$ cat src/rtl/usb_rw_sequencer_if.sv
// Handshake between usb_rw_sequencer (master) and the USB protocol FSM (slave).
// Separate tx/rx data buses replace the old tri-state bus.
interface usb_rw_sequencer_if #(
    parameter int DATA_W = 64
);
    logic              input_ready;
    logic              send_in;
    logic [6:0]        addr;
    logic [3:0]        endp;
    logic [DATA_W-1:0] tx_data;
    logic              free;
    logic              xfer_done;
    logic              bad;
    logic [DATA_W-1:0] rx_data;

    modport master (
        output input_ready, send_in, addr, endp, tx_data,
        input  free, xfer_done, bad, rx_data
    );

    modport slave (
        input  input_ready, send_in, addr, endp, tx_data,
        output free, xfer_done, bad, rx_data
    );
endinterface

$ cat src/rtl/usb_rw_sequencer.sv
// Memory-access sequencer: one address OUT, then a 1..2^BURST_W word IN/OUT burst.
// Define USB_RW_RETRY_EN to retry failed transactions up to MAX_RETRY times.
module usb_rw_sequencer #(
    parameter int         DATA_W    = 64,
    parameter int         PAGE_W    = 16,
    parameter int         BURST_W   = 3,
    parameter logic [6:0] DEV_ADDR  = 7'd5,
    parameter logic [3:0] ADDR_ENDP = 4'd4,
    parameter logic [3:0] DATA_ENDP = 4'd8,
    parameter int         MAX_RETRY = 3
) (
    input  logic               clk,
    input  logic               rst_L,
    input  logic               req,
    input  logic               read,
    input  logic [PAGE_W-1:0]  mempage,
    input  logic [BURST_W-1:0] len,
    input  logic [DATA_W-1:0]  wdata,
    output logic               wdata_pop,
    usb_rw_sequencer_if.master bus,
    output logic [DATA_W-1:0]  rdata,
    output logic               rdata_valid,
    output logic               busy,
    output logic               done,
    output logic               cancel
);

    typedef enum logic [2:0] {
        IDLE, A_ISSUE, A_WAIT, D_ISSUE, D_WAIT, FINISH
    } state_t;

    state_t             state;
    logic               read_q;
    logic [BURST_W-1:0] len_q;
    logic [BURST_W-1:0] word_cnt;
    logic [DATA_W-1:0]  hold_q;
    logic               issue_q;
    logic               send_in_q;
    logic [3:0]         endp_q;
    logic               first_try;
    logic               can_retry;
    logic               accept;

`ifdef USB_RW_RETRY_EN
    localparam int RETRY_W = $clog2(MAX_RETRY + 1);
    logic [RETRY_W-1:0] retry_cnt;

    assign first_try = (retry_cnt == '0);
    assign can_retry = (retry_cnt < RETRY_W'(MAX_RETRY));

    always_ff @(posedge clk or negedge rst_L) begin
        if (!rst_L) begin
            retry_cnt <= '0;
        end else if (state == IDLE && req) begin
            retry_cnt <= '0;
        end else if (state == A_WAIT || state == D_WAIT) begin
            if (bus.bad) begin
                if (can_retry)
                    retry_cnt <= retry_cnt + 1'b1;
            end else if (bus.xfer_done) begin
                retry_cnt <= '0;
            end
        end
    end
`else
    assign first_try = 1'b1;
    assign can_retry = 1'b0;
`endif

    // Payload lives in hold_q from issue until the next word, so a retry re-sends it unchanged.
    assign accept          = issue_q & bus.free;
    assign bus.input_ready = issue_q;
    assign bus.send_in     = send_in_q;
    assign bus.addr        = issue_q ? DEV_ADDR : 7'd0;
    assign bus.endp        = endp_q;
    assign bus.tx_data     = issue_q ? hold_q : '0;
    assign wdata_pop       = accept & (state == D_ISSUE) & ~read_q & first_try;

    always_ff @(posedge clk or negedge rst_L) begin
        if (!rst_L) begin
            state       <= IDLE;
            read_q      <= 1'b0;
            len_q       <= '0;
            word_cnt    <= '0;
            hold_q      <= '0;
            issue_q     <= 1'b0;
            send_in_q   <= 1'b0;
            endp_q      <= 4'd0;
            rdata       <= '0;
            rdata_valid <= 1'b0;
            busy        <= 1'b0;
            done        <= 1'b0;
            cancel      <= 1'b0;
        end else begin
            rdata_valid <= 1'b0;
            done        <= 1'b0;
            cancel      <= 1'b0;
            case (state)
                IDLE: begin
                    if (req) begin
                        read_q    <= read;
                        len_q     <= len;
                        word_cnt  <= '0;
                        hold_q    <= DATA_W'(mempage);
                        issue_q   <= 1'b1;
                        send_in_q <= 1'b0;
                        endp_q    <= ADDR_ENDP;
                        busy      <= 1'b1;
                        state     <= A_ISSUE;
                    end
                end
                A_ISSUE: begin
                    if (accept) begin
                        issue_q <= 1'b0;
                        endp_q  <= 4'd0;
                        state   <= A_WAIT;
                    end
                end
                A_WAIT: begin
                    if (bus.bad) begin
                        if (can_retry) begin
                            issue_q <= 1'b1;
                            endp_q  <= ADDR_ENDP;
                            state   <= A_ISSUE;
                        end else begin
                            done   <= 1'b1;
                            cancel <= 1'b1;
                            state  <= FINISH;
                        end
                    end else if (bus.xfer_done) begin
                        issue_q   <= 1'b1;
                        send_in_q <= read_q;
                        endp_q    <= DATA_ENDP;
                        hold_q    <= read_q ? '0 : wdata;
                        state     <= D_ISSUE;
                    end
                end
                D_ISSUE: begin
                    if (accept) begin
                        issue_q   <= 1'b0;
                        send_in_q <= 1'b0;
                        endp_q    <= 4'd0;
                        state     <= D_WAIT;
                    end
                end
                D_WAIT: begin
                    if (bus.bad) begin
                        if (can_retry) begin
                            issue_q   <= 1'b1;
                            send_in_q <= read_q;
                            endp_q    <= DATA_ENDP;
                            state     <= D_ISSUE;
                        end else begin
                            done   <= 1'b1;
                            cancel <= 1'b1;
                            state  <= FINISH;
                        end
                    end else if (bus.xfer_done) begin
                        if (read_q) begin
                            rdata       <= bus.rx_data;
                            rdata_valid <= 1'b1;
                        end
                        if (word_cnt == len_q) begin
                            done  <= 1'b1;
                            state <= FINISH;
                        end else begin
                            word_cnt  <= word_cnt + 1'b1;
                            issue_q   <= 1'b1;
                            send_in_q <= read_q;
                            endp_q    <= DATA_ENDP;
                            hold_q    <= read_q ? '0 : wdata;
                            state     <= D_ISSUE;
                        end
                    end
                end
                FINISH: begin
                    busy  <= 1'b0;
                    state <= IDLE;
                end
                default: state <= IDLE;
            endcase
        end
    end

endmodule

$ cat src/flat_wrapper.sv
// flat-port wrapper written by rule: the top's interface ports become plain ports
module usb_rw_sequencer_flat 
#(
    parameter int         DATA_W    = 64,
    parameter int         PAGE_W    = 16,
    parameter int         BURST_W   = 3,
    parameter logic [6:0] DEV_ADDR  = 7'd5,
    parameter logic [3:0] ADDR_ENDP = 4'd4,
    parameter logic [3:0] DATA_ENDP = 4'd8,
    parameter int         MAX_RETRY = 3
)
  (clk, rst_L, req, read, mempage, len, wdata, wdata_pop, rdata, rdata_valid, busy, done, cancel, bus_input_ready, bus_send_in, bus_addr, bus_endp, bus_tx_data, bus_free, bus_xfer_done, bus_bad, bus_rx_data);
  usb_rw_sequencer_if #(.DATA_W(DATA_W)) bus_i ();
  input  logic clk;
  input  logic rst_L;
  input  logic req;
  input  logic read;
  input  logic [PAGE_W-1:0] mempage;
  input  logic [BURST_W-1:0] len;
  input  logic [DATA_W-1:0] wdata;
  output logic wdata_pop;
  output logic [DATA_W-1:0] rdata;
  output logic rdata_valid;
  output logic busy;
  output logic done;
  output logic cancel;
  output wire logic [$bits(bus_i.input_ready)-1:0] bus_input_ready;
  output wire logic [$bits(bus_i.send_in)-1:0] bus_send_in;
  output wire logic [$bits(bus_i.addr)-1:0] bus_addr;
  output wire logic [$bits(bus_i.endp)-1:0] bus_endp;
  output wire logic [$bits(bus_i.tx_data)-1:0] bus_tx_data;
  input wire logic [$bits(bus_i.free)-1:0] bus_free;
  input wire logic [$bits(bus_i.xfer_done)-1:0] bus_xfer_done;
  input wire logic [$bits(bus_i.bad)-1:0] bus_bad;
  input wire logic [$bits(bus_i.rx_data)-1:0] bus_rx_data;
  assign bus_input_ready = bus_i.input_ready;
  assign bus_send_in = bus_i.send_in;
  assign bus_addr = bus_i.addr;
  assign bus_endp = bus_i.endp;
  assign bus_tx_data = bus_i.tx_data;
  assign bus_i.free = bus_free;
  assign bus_i.xfer_done = bus_xfer_done;
  assign bus_i.bad = bus_bad;
  assign bus_i.rx_data = bus_rx_data;
  usb_rw_sequencer #(.DATA_W(DATA_W), .PAGE_W(PAGE_W), .BURST_W(BURST_W), .DEV_ADDR(DEV_ADDR), .ADDR_ENDP(ADDR_ENDP), .DATA_ENDP(DATA_ENDP), .MAX_RETRY(MAX_RETRY)) u_core (.clk(clk), .rst_L(rst_L), .req(req), .read(read), .mempage(mempage), .len(len), .wdata(wdata), .wdata_pop(wdata_pop), .bus(bus_i), .rdata(rdata), .rdata_valid(rdata_valid), .busy(busy), .done(done), .cancel(cancel));
endmodule
$ cat config.mk
export PLATFORM = ihp-sg13g2
export DESIGN_NAME = usb_rw_sequencer_flat
export DESIGN_NICKNAME = d
export VERILOG_FILES = /design/src/rtl/usb_rw_sequencer_if.sv /design/src/rtl/usb_rw_sequencer.sv /design/src/flat_wrapper.sv
export SDC_FILE = /design/constraint.sdc
export NUM_CORES = 1
export LEC_CHECK = 0
export ABC_AREA = 1
export ABC_CLOCK_PERIOD_IN_PS = 1100
export BUFFER_PORTS_ARGS = -buffer_cell sg13g2_buf_4
export CORE_MARGIN = 24
export CORE_UTILIZATION = 45
export CTS_CLUSTER_SIZE = 5
export DETAILED_ROUTE_END_ITERATION = 7
export HOLD_SLACK_MARGIN = 0.05
export PLACE_DENSITY = 0.77
export SYNTH_ARGS = -nofsm -noshare
export SYNTH_HDL_FRONTEND = slang
export SYNTH_SLANG_ARGS = --single-unit
$ cat constraint.sdc
create_clock -name clk -period 1.1 [get_ports clk]
set_input_delay 0.165 -clock clk [delete_from_list [all_inputs] [get_ports clk]]
set_output_delay 0.165 -clock clk [all_outputs]
set_load 0.02 [all_outputs]
# Yosys cells after proc, flatten, opt, wreduce, memory -nomap -nowiden
# Cells that the tools add are included.
dict set report op_classes {
  addsub 1
  mul 0
  n_div 0
  n_lt_le_gt_ge 0
  eq_ne 17
  n_shift 0
  muxes 58
  n_bitwise 5
  reduce_logical 16
}
# op count
set op_table {}
lappend op_table {{64-bit 2-to-1 mux} 8}
lappend op_table {{64-bit one-hot mux with 3 select lines} 1}
lappend op_table {{3-bit 2-to-1 mux} 13}
lappend op_table {{4-bit 2-to-1 mux} 7}
lappend op_table {{1-bit 2-to-1 mux} 22}
lappend op_table {{4-bit one-hot mux with 4 select lines} 1}
lappend op_table {{8-bit AND reduction} 2}
lappend op_table {{3-bit one-hot mux with 5 select lines} 1}
lappend op_table {{2-bit != test (second input constant)} 6}
lappend op_table {{5-bit AND reduction} 2}
lappend op_table {{1-bit one-hot mux with 4 select lines} 2}
lappend op_table {{4-bit nonzero test} 2}
lappend op_table {{7-bit AND reduction} 1}
lappend op_table {{3-bit by 2-bit equality test with 1-bit output (second input constant)} 2}
lappend op_table {{3-bit equality test (second input constant)} 2}
lappend op_table {{2-bit by 1-bit != test with 1-bit output (second input constant)} 3}
lappend op_table {{3-bit != test (second input constant)} 2}
lappend op_table {{3-bit one-hot mux with 2 select lines} 1}
lappend op_table {{1-bit one-hot mux with 2 select lines} 2}
lappend op_table {{2-bit AND reduction} 2}
lappend op_table {{4-bit AND reduction} 1}
lappend op_table {{2-bit nonzero test} 2}
lappend op_table {{2-bit OR reduction} 2}
lappend op_table {{3-bit by 1-bit adder with 3-bit output (second input constant)} 1}
lappend op_table {{6 further kinds} 9}
dict set report totals {
  ff_bits 148
  latchBits 0
  mem_bits_rw 0
  mem_bits_ro 0
  output_inout_bits 146
  word_cells 110
  mem_count 0
}

# Longest topological paths before layout
# Gate-level depths: netlist of the first run.
dict set report logic_depth {
  depth_word 5
  mapped_depth 12
  ltp_nobuf 9
}

# Worst setup path after synthesis of the first run
# OpenSTA, ideal clock, no wires.
dict set report synth_timing {
  path_type {register -> register}
  from {reg u_core.state[1]}
  to {reg u_core.hold_q[20]}
  setup_time_ns 0.119
  t_arrival_ns 0.970
  required_time_ns 0.981
  setup_slack_ns 0.011
  path_stages_with_launch 12
  path_buffers 4
  period_less_slack_ns 1.089
  path_cell_list {dfrbpq_1 > buf_4 > nor2_2 > nand2_2 > nor3_1 > nor2b_1 > buf_4 > nand2_2 > buf_16 > buf_8 > nand2_1 > nand2_1}
}
dict set report synth_via {
  elab_chain_cells 3
  elab_cells_between_ends 12
  classes_between {eq/ne (8); mux (1); reduce/logical (3)}
}
# element line_no
set synth_rtl {}
lappend synth_rtl {{start, declared} usb_rw_sequencer.sv:32} ;# state_t state;
lappend synth_rtl {{start signal, assigned} usb_rw_sequencer.sv:81} ;# state <= IDLE;
lappend synth_rtl {{start signal, assigned} usb_rw_sequencer.sv:109} ;# state <= A_ISSUE;
lappend synth_rtl {{start signal, assigned} usb_rw_sequencer.sv:116} ;# state <= A_WAIT;
lappend synth_rtl {{3-bit by 2-bit equality test with 1-bit output (tied with other cells)} usb_rw_sequencer.sv:98} ;# case (state)
lappend synth_rtl {{2-bit != test (no source line) or 3-bit nonzero test (tied branches)} --}
lappend synth_rtl {{7-bit AND reduction (no source line)} --}
lappend synth_rtl {{end signal, assigned} usb_rw_sequencer.sv:104} ;# hold_q <= DATA_W'(mempage);
lappend synth_rtl {{end signal, assigned} usb_rw_sequencer.sv:134} ;# hold_q <= read_q ? '0 : wdata;
lappend synth_rtl {{end signal, assigned} usb_rw_sequencer.sv:171} ;# hold_q <= read_q ? '0 : wdata;
lappend synth_rtl {{end, declared} usb_rw_sequencer.sv:36} ;# logic [DATA_W-1:0] hold_q;
# Parallel ways exist; a longest one is shown, timed or not.
# A chain may end at the register's enable or synchronous reset.

# Worst setup path in the final report of the first run
dict set report layout_timing {
  from {reg u_core.state[2]}
  to {reg u_core.hold_q[25]}
}
# The elaborated chain is that of the path after synthesis.

==> flow_metrics.env, run 1 <==
export IMPL_yosysTopAreaCellShare=0.542
export IMPL_r2r_cells=13
export IMPL_fin_util=0.894
export IMPL_cts_root_buffer_cell="buf_8"
export IMPL_power_density_mw_per_mm2=1370
export IMPL_area_growth_pct=92.6
export IMPL_core_rowCount=44
export IMPL_place_inst=1174
export IMPL_io_pins=300
export IMPL_floorplan_initialDensity=0.464
export IMPL_wl_per_cell_um=38.4
export IMPL_grt_max_degree=17
export IMPL_totalWireLength_mm=54.0
export IMPL_relSlewSlack=0.891
export IMPL_r2r_end="u_core.hold_q[25]"
export IMPL_tap_cells=0
export IMPL_endpoint_kind="flop"
export IMPL_cpMostUsedCell="nand2_2"
export IMPL_cp_max_fo=8
export IMPL_gp_congestion=0.602
export IMPL_crit_cells=13
export IMPL_synth_most_common_cell="nand2_1"
export IMPL_overflow=0
export IMPL_worst_slack_ns=-0.255
export IMPL_ir_worst_vdd_uv=72600
export IMPL_skew_ns=0.00700
export IMPL_maxCapViolCount=0
export IMPL_critPathTopFamily="buffers and inverters"
export IMPL_synth_commonest_cells="251 x nand2_1, 146 x dfrbpq_1, 88 x nand3_1"
export IMPL_cts_clk_slew_worst_paths_ns=0.03
export IMPL_arrival_ns=1.60
export IMPL_antenna_found_initial=0
export IMPL_via_count=8638
export IMPL_final_cells=1405
export IMPL_worstMarginPinSlew_ns=0.274
export IMPL_seqPwrFrac=0.340
export IMPL_metal2_length_mm=31.0
export IMPL_critical_path_class="reg -> reg"
export IMPL_die_y_um=219
export IMPL_postSynthCellCount=792
export IMPL_syn_avg_cell_area_sq_um=16.7
export IMPL_drive_gt1_frac=0.529
export IMPL_ant_nets=0
export IMPL_io_buffer_count=292
export IMPL_metal3_length_mm=18.3
export IMPL_switching_share=0.313
export IMPL_clock_latency_ns=0.37
export IMPL_cp_startpoint="u_core.state[2]"
export IMPL_path_cells="buf_8 -> nand2_2 -> nand2_2 -> buf_1 -> nand2_2 -> inv_2 -> nor2_2 -> buf_8 -> nand2_2 -> buf_16 -> buf_16 -> nand2_2 -> nand2_2"
export IMPL_setup_tns_ns=-22.84
export IMPL_rsz0062_at_grt="yes"
export IMPL_clock_fmax_mhz=738
export IMPL_grt_pass1_wl_mm=68.5
export IMPL_crit_required_ns=1.35
export IMPL_crit_buf_inv=6
export IMPL_synth_cell_types=26
export IMPL_fillers=646
export IMPL_status="complete, but fails checks"
export IMPL_crit_end="u_core.hold_q[25]"
export IMPL_fp_dieW_um=219
export IMPL_yosysSeqAreaShare=0.542
export IMPL_drcViolationCount=0
export IMPL_cts_sinks=146
export IMPL_r2r_start="u_core.state[2]"
export IMPL_internal_power_uw=24000
export IMPL_worst_path_max_delay_cell="dfrbpq_2"
export IMPL_synth_area_leader_cell="dfrbpq_1"
export IMPL_cts_max_path_buffers=3
export IMPL_ys_flop_type="dfrbpq_1"
export IMPL_dp_hpwl_mm=29.5
export IMPL_grtUsageTotal=0.130
export IMPL_finalCriticalPeriod_ns=1.35
export IMPL_yosys_warnings=1
export IMPL_cp_start_kind="flop"
export IMPL_p_leak_uw=0.586
export IMPL_synth_seq_cells=146
export IMPL_cts_inserted_buffers=49
export IMPL_synthTopCellsByArea="dfrbpq_1 54%, nand2_1 14%, mux2_1 9.2%"
export IMPL_die_area_sq_mm=0.0481
export IMPL_p_sw_uw=10900
export IMPL_fp_coreArea_sq_mm=0.0284
export IMPL_diodes=0
export IMPL_finalMaxSlewViolations=0
export IMPL_wl_metal4_mm=4.66
export IMPL_viasPerCell=6.15
export IMPL_nets=1547
export IMPL_cts_htree_levels=5
export IMPL_finalCritPeriodShare=1.23
export IMPL_pwr_share_comb=0.473
export IMPL_violations="fanout limit, setup timing"
export IMPL_drt_iter0_markers=794
export IMPL_setup_viol=196
export IMPL_clock_power_share=0.187
export IMPL_hold_path_class="in -> reg"
export IMPL_cts_tree="built"
export IMPL_regToRegSetupSlack_ns=-0.25
export IMPL_first_pass_iters=5
export IMPL_hold_viol=0
export IMPL_drv_fanout=1
export IMPL_grt_pass1_vias=8025
export IMPL_syn_area_sq_mm=0.0132
export IMPL_cp_slowest_stage_delay_ns=0.22
-- cell families after synthesis --
family	synth area share
AO/OA/AOI/OAI	0.00687
XOR/XNOR	0.00330
buffers and inverters	0.0984
flip-flops	0.542
multiplexers	0.0921
other	0.000550
AND/OR/NAND/NOR	0.257
-- per-layer routing --
metal / GRT usage / vias to the layer above / part of all wire
Metal4: 0.00714 / 6 / 0.086
Metal1: - / 3805 / -
Metal2: 0.381 / 4314 / 0.57
Metal3: 0.158 / 513 / 0.34
Metal5: 0 / - / 0.00046
-- worst register-to-register path: cells and delay by family (launching register included) --
kind	cells	stage delay (ns)
simple gates	7	0.49
buf+inv	6	0.54
flops	1	0.22
-- power by group through the flow --
stage / registers (uW) / logic [uW] / clock network [uW]
2_1_floorplan: 11900 / 5060 / 0
3_3_place_gp: 11400 / 9830 / 0
3_5_place_dp: 11500 / 9960 / 0
4_1_cts: 11600 / 13500 / 6300
5_1_grt: 12000 / 17200 / 6720
6_report: 11900 / 16500 / 6520
-- sequential cells by signal, indices dropped and copies added (netlist names) --
name,flops
u_core.busy,1
u_core.bus.send_in,1
u_core.rdata_valid,1
u_core.word_cnt,3
u_core.bus.input_ready,1
u_core.len_q,3
u_core.hold_q,64
u_core.done,1
u_core.read_q,1
u_core.state,3
u_core.rdata,64
u_core.cancel,1
u_core.bus.endp,2
-- stage by stage --
step / setup WS [ns] / hold slack, ns / area, sq um / total power [uW]
after floorplan: 0.0114 / 0.262 / 13200 / 16900
after global placement: -0.0192 / 0.274 / 18200 / 21200
after detailed placement: -0.0610 / 0.278 / 18200 / 21400
after CTS: -0.110 / 0.0503 / 24000 / 31400
after global routing: -0.308 / 0.0641 / 25400 / 35900
final: -0.255 / 0.0789 / 25400 / 34900
-- final cells by class --
class                      instances  area, sq um  area share
multi-input combinational        505         5500       0.216
clock buffer                      49         1500      0.0592
inverter                          79          568      0.0223
clock inverter                    14         76.2     0.00300
timing repair buffer             605        10600       0.415
tie                                7         50.8     0.00200
sequential                       146         7160       0.282
-- placed cells by master, fill, tap and decap left out --
cell type and count:
nand2_2 189, tielo 7, nand3b_1 1, buf_1 82, buf_8 137, nand3_1 88
nor2_2 6, buf_16 60, buf_2 25, nor3_2 3, a21oi_1 6, a21oi_2 1
mux2_1 67, xor2_1 1, nand2_1 67, dfrbpq_2 4, nor3_1 1, dfrbpq_1 142
dlygate4sd3_1 116, xnor2_1 2, nor2b_1 37, and3_1 1, nand2b_2 1, o21ai_1 3
nor2_1 15, nand2b_1 2, inv_4 3, inv_2 67, inv_1 23, buf_4 234
nand4_1 1, nor2b_2 13
-- timing repair --
action | CTS | global route
pin swaps | 21 | 40
hold endpoints to repair | 116 | 3
setup buffers | 36 | 32
setup endpoints to repair | 171 | 208
hold buffers | 113 | 3
resized for setup | 297 | 202
-- worst min path at each step --
| stage | slack (ns) | cells after the start | to | startpoint |
|---|---|---|---|---|
| 6_report | 0.08 | 5 | u_core.hold_q[12] | mempage[12] |
| 2_1_floorplan | 0.26 | 0 | u_core.bus.endp[2] | rst_L |
| 3_3_place_gp | 0.27 | 2 | u_core.hold_q[47] | u_core.hold_q[47] |
| 4_1_cts | 0.05 | 4 | u_core.hold_q[59] | wdata[59] |
| 3_5_place_dp | 0.28 | 2 | u_core.hold_q[40] | u_core.hold_q[40] |
| 5_1_grt | 0.06 | 5 | u_core.hold_q[12] | mempage[12] |
No activity file was read; power rests on OpenSTA's default activity.
==> run 2, diff against run 1 <==
--- a/config.mk
+++ b/config.mk
@@ -8,9 +8,10 @@
 export ABC_AREA = 1
 export ABC_CLOCK_PERIOD_IN_PS = 1100
 export BUFFER_PORTS_ARGS = -buffer_cell sg13g2_buf_4
+export CORE_ASPECT_RATIO = 0.7
 export CORE_MARGIN = 24
 export CORE_UTILIZATION = 45
-export CTS_CLUSTER_SIZE = 5
+export CTS_CLUSTER_DIAMETER = 150
 export DETAILED_ROUTE_END_ITERATION = 7
 export HOLD_SLACK_MARGIN = 0.05
 export PLACE_DENSITY = 0.77
==> flow_metrics.env, run 2 (synthesis results as in run 1) <==
export IMPL_status="complete, but fails checks"
export IMPL_cp_start_kind="flop"
export IMPL_via_count=8144
export IMPL_antenna_found_initial=0
export IMPL_worstMarginPinSlew_ns=0.295
export IMPL_pwr_share_comb=0.475
export IMPL_cts_max_path_buffers=3
export IMPL_setup_tns_ns=-13.30
export IMPL_path_cells="xnor2_1 -> nand2_2 -> nor3_2 -> nor2b_2 -> buf_8 -> buf_2 -> nand3_1 -> nand2_1"
export IMPL_finalMaxSlewViolations=0
export IMPL_cts_htree_levels=5
export IMPL_critical_path_class="reg -> reg"
export IMPL_hold_path_class="in -> reg"
export IMPL_cts_clk_slew_worst_paths_ns=0.03
export IMPL_overflow=0
export IMPL_viasPerCell=5.91
export IMPL_first_pass_iters=4
export IMPL_die_y_um=191
export IMPL_grtUsageTotal=0.117
export IMPL_cp_max_fo=8
export IMPL_ir_worst_vdd_uv=23000
export IMPL_power_density_mw_per_mm2=1400
export IMPL_area_growth_pct=88.9
export IMPL_die_area_sq_mm=0.0483
export IMPL_critPathTopFamily="simple AND/OR/NAND/NOR gates"
export IMPL_totalWireLength_mm=50.3
export IMPL_dp_hpwl_mm=28.9
export IMPL_power_uw=34800
export IMPL_grt_pass1_vias=7871
export IMPL_crit_required_ns=1.34
export IMPL_relSlewSlack=0.882
export IMPL_fp_dieW_um=253
export IMPL_top_regs="u_core.hold_q x64, u_core.rdata x64"
export IMPL_place_area_sq_mm=0.0183
export IMPL_grt_max_degree=17
export IMPL_finalCriticalPeriod_ns=1.28
export IMPL_io_pins=300
export IMPL_rsz0062_at_grt="yes"
export IMPL_p_leak_uw=0.601
export IMPL_maxCapViolCount=0
export IMPL_switching_share=0.304
export IMPL_drive_gt1_frac=0.508
export IMPL_skew_ns=0.00861
export IMPL_diodes=0
export IMPL_violations="fanout limit, setup timing"
export IMPL_endpoint_kind="flop"
export IMPL_finalCritPeriodShare=1.17
export IMPL_cts_inserted_buffers=49
export IMPL_worst_path_max_delay_cell="dfrbpq_1"
export IMPL_ant_nets=0
export IMPL_seqPwrFrac=0.339
export IMPL_internal_power_uw=24200
export IMPL_gp_congestion=0.585
export IMPL_drt_iter0_markers=720
export IMPL_hold_viol=0
export IMPL_layout_commonest_cell="buf_4"
export IMPL_grt_pass1_wl_mm=63.5
export IMPL_cts_root_buffer_cell="buf_8"
export IMPL_arrival_ns=1.53
export IMPL_floorplan_initialDensity=0.462
export IMPL_wl_per_cell_um=36.6
export IMPL_most_common_layout_cells="229 x buf_4, 145 x buf_8, 142 x dfrbpq_1, 137 x nand2_2, 119 x nand2_1"
export IMPL_clock_fmax_mhz=779
export IMPL_tap_cells=0
export IMPL_crit_buf_inv=2
export IMPL_drcViolationCount=0
export IMPL_core_rowCount=37
export IMPL_setup_viol=194
export IMPL_io_buffer_count=292
export IMPL_clock_power_share=0.186
export IMPL_drv_fanout=1
export IMPL_fp_coreArea_sq_mm=0.0286
export IMPL_fillers=769
export IMPL_nets=1519
export IMPL_final_area_sq_mm=0.0249
export IMPL_clock_latency_ns=0.37
export IMPL_cp_slowest_stage_delay_ns=0.21
export IMPL_cts_tree="built"
export IMPL_p_sw_uw=10600
export IMPL_worst_slack_ns=-0.184
export IMPL_cts_sinks=146
-- run 2: cell count changes in the layout (fill, tap and decap cells not counted), sizes merged --
cell	delta
buf	-22
dlygate4sd3	-6
-- run 2: what timing repair did --
| item | in CTS | in global routing |
|---|---|---|
| hold buffers | 109 | 1 |
| setup buffers | 19 | 23 |
| setup endpoints to repair | 183 | 207 |
| pin swaps | 13 | 58 |
| endpoints found under the hold margin | 109 | 1 |
| resized for setup | 129 | 322 |
-- run 2: path summary, 6_finish.rpt --
path | slack, ns | depth (start not counted) | startpoint | to
setup / recovery | -0.18 | 8 | u_core.len_q[1] | u_core.hold_q[42]
hold / removal | 0.06 | 4 | wdata[25] | u_core.hold_q[25]
setup reg to reg | -0.18 | 8 | u_core.len_q[1] | u_core.hold_q[42]
hold reg to reg | 0.29 | 2 | u_core.hold_q[26] | u_core.hold_q[26]
max in group asynchronous | 0.21 | 4 | rst_L | u_core.rdata[39]
min in group asynchronous | 0.42 | 2 | rst_L | u_core.rdata[23]
-- run 2: layout make-up --
cell class | count | area (sq um) | area share
clock buffer | 49 | 1500 | 0.0603
sequential | 146 | 7160 | 0.287
timing repair buffer | 577 | 10200 | 0.409
clock inverter | 14 | 76.2 | 0.00306
multi-input combinational | 505 | 5340 | 0.214
tie | 7 | 50.8 | 0.00204
inverter | 79 | 593 | 0.0238
-- run 2: tightest hold or removal path, delay by kind of cell --
kind,cells,cell delay (ns)
simple gates,3,0.16
buf+inv,1,0.06
-- run 2: power groups by stage --
stage | logic [uW] | clock network (uW) | registers (uW)
2_1_floorplan | 5060 | 0 | 11900
3_3_place_gp | 10100 | 0 | 11400
3_5_place_dp | 10300 | 0 | 11400
4_1_cts | 12300 | 6320 | 11500
5_1_grt | 17300 | 6750 | 11900
6_report | 16500 | 6480 | 11800
-- run 2: metrics by stage --
| step | hold slack, ns | cells | util | setup slack [ns] |
|---|---|---|---|---|
| 2_1_floorplan | 0.262 | 798 | - | 0.0114 |
| 6_report | 0.0565 | 1377 | 0.872 | -0.184 |
| 5_1_grt | 0.0481 | 1377 | 0.872 | -0.217 |
| 3_5_place_dp | 0.277 | 1169 | 0.639 | -0.0983 |
| 4_1_cts | 0.0504 | 1360 | 0.791 | -0.127 |
| 3_3_place_gp | 0.274 | 1169 | 0.639 | -0.0166 |
-- run 2: routing by layer --
layer / share of wire / vias up / routed length, um / track usage
Metal1: - / 3739 / - / -
Metal2: 0.59 / 4039 / 29900 / 0.327
Metal3: 0.35 / 360 / 17500 / 0.155
Metal4: 0.059 / 6 / 2950 / 0.00682
Metal5: 0.0010 / - / 52 / 0
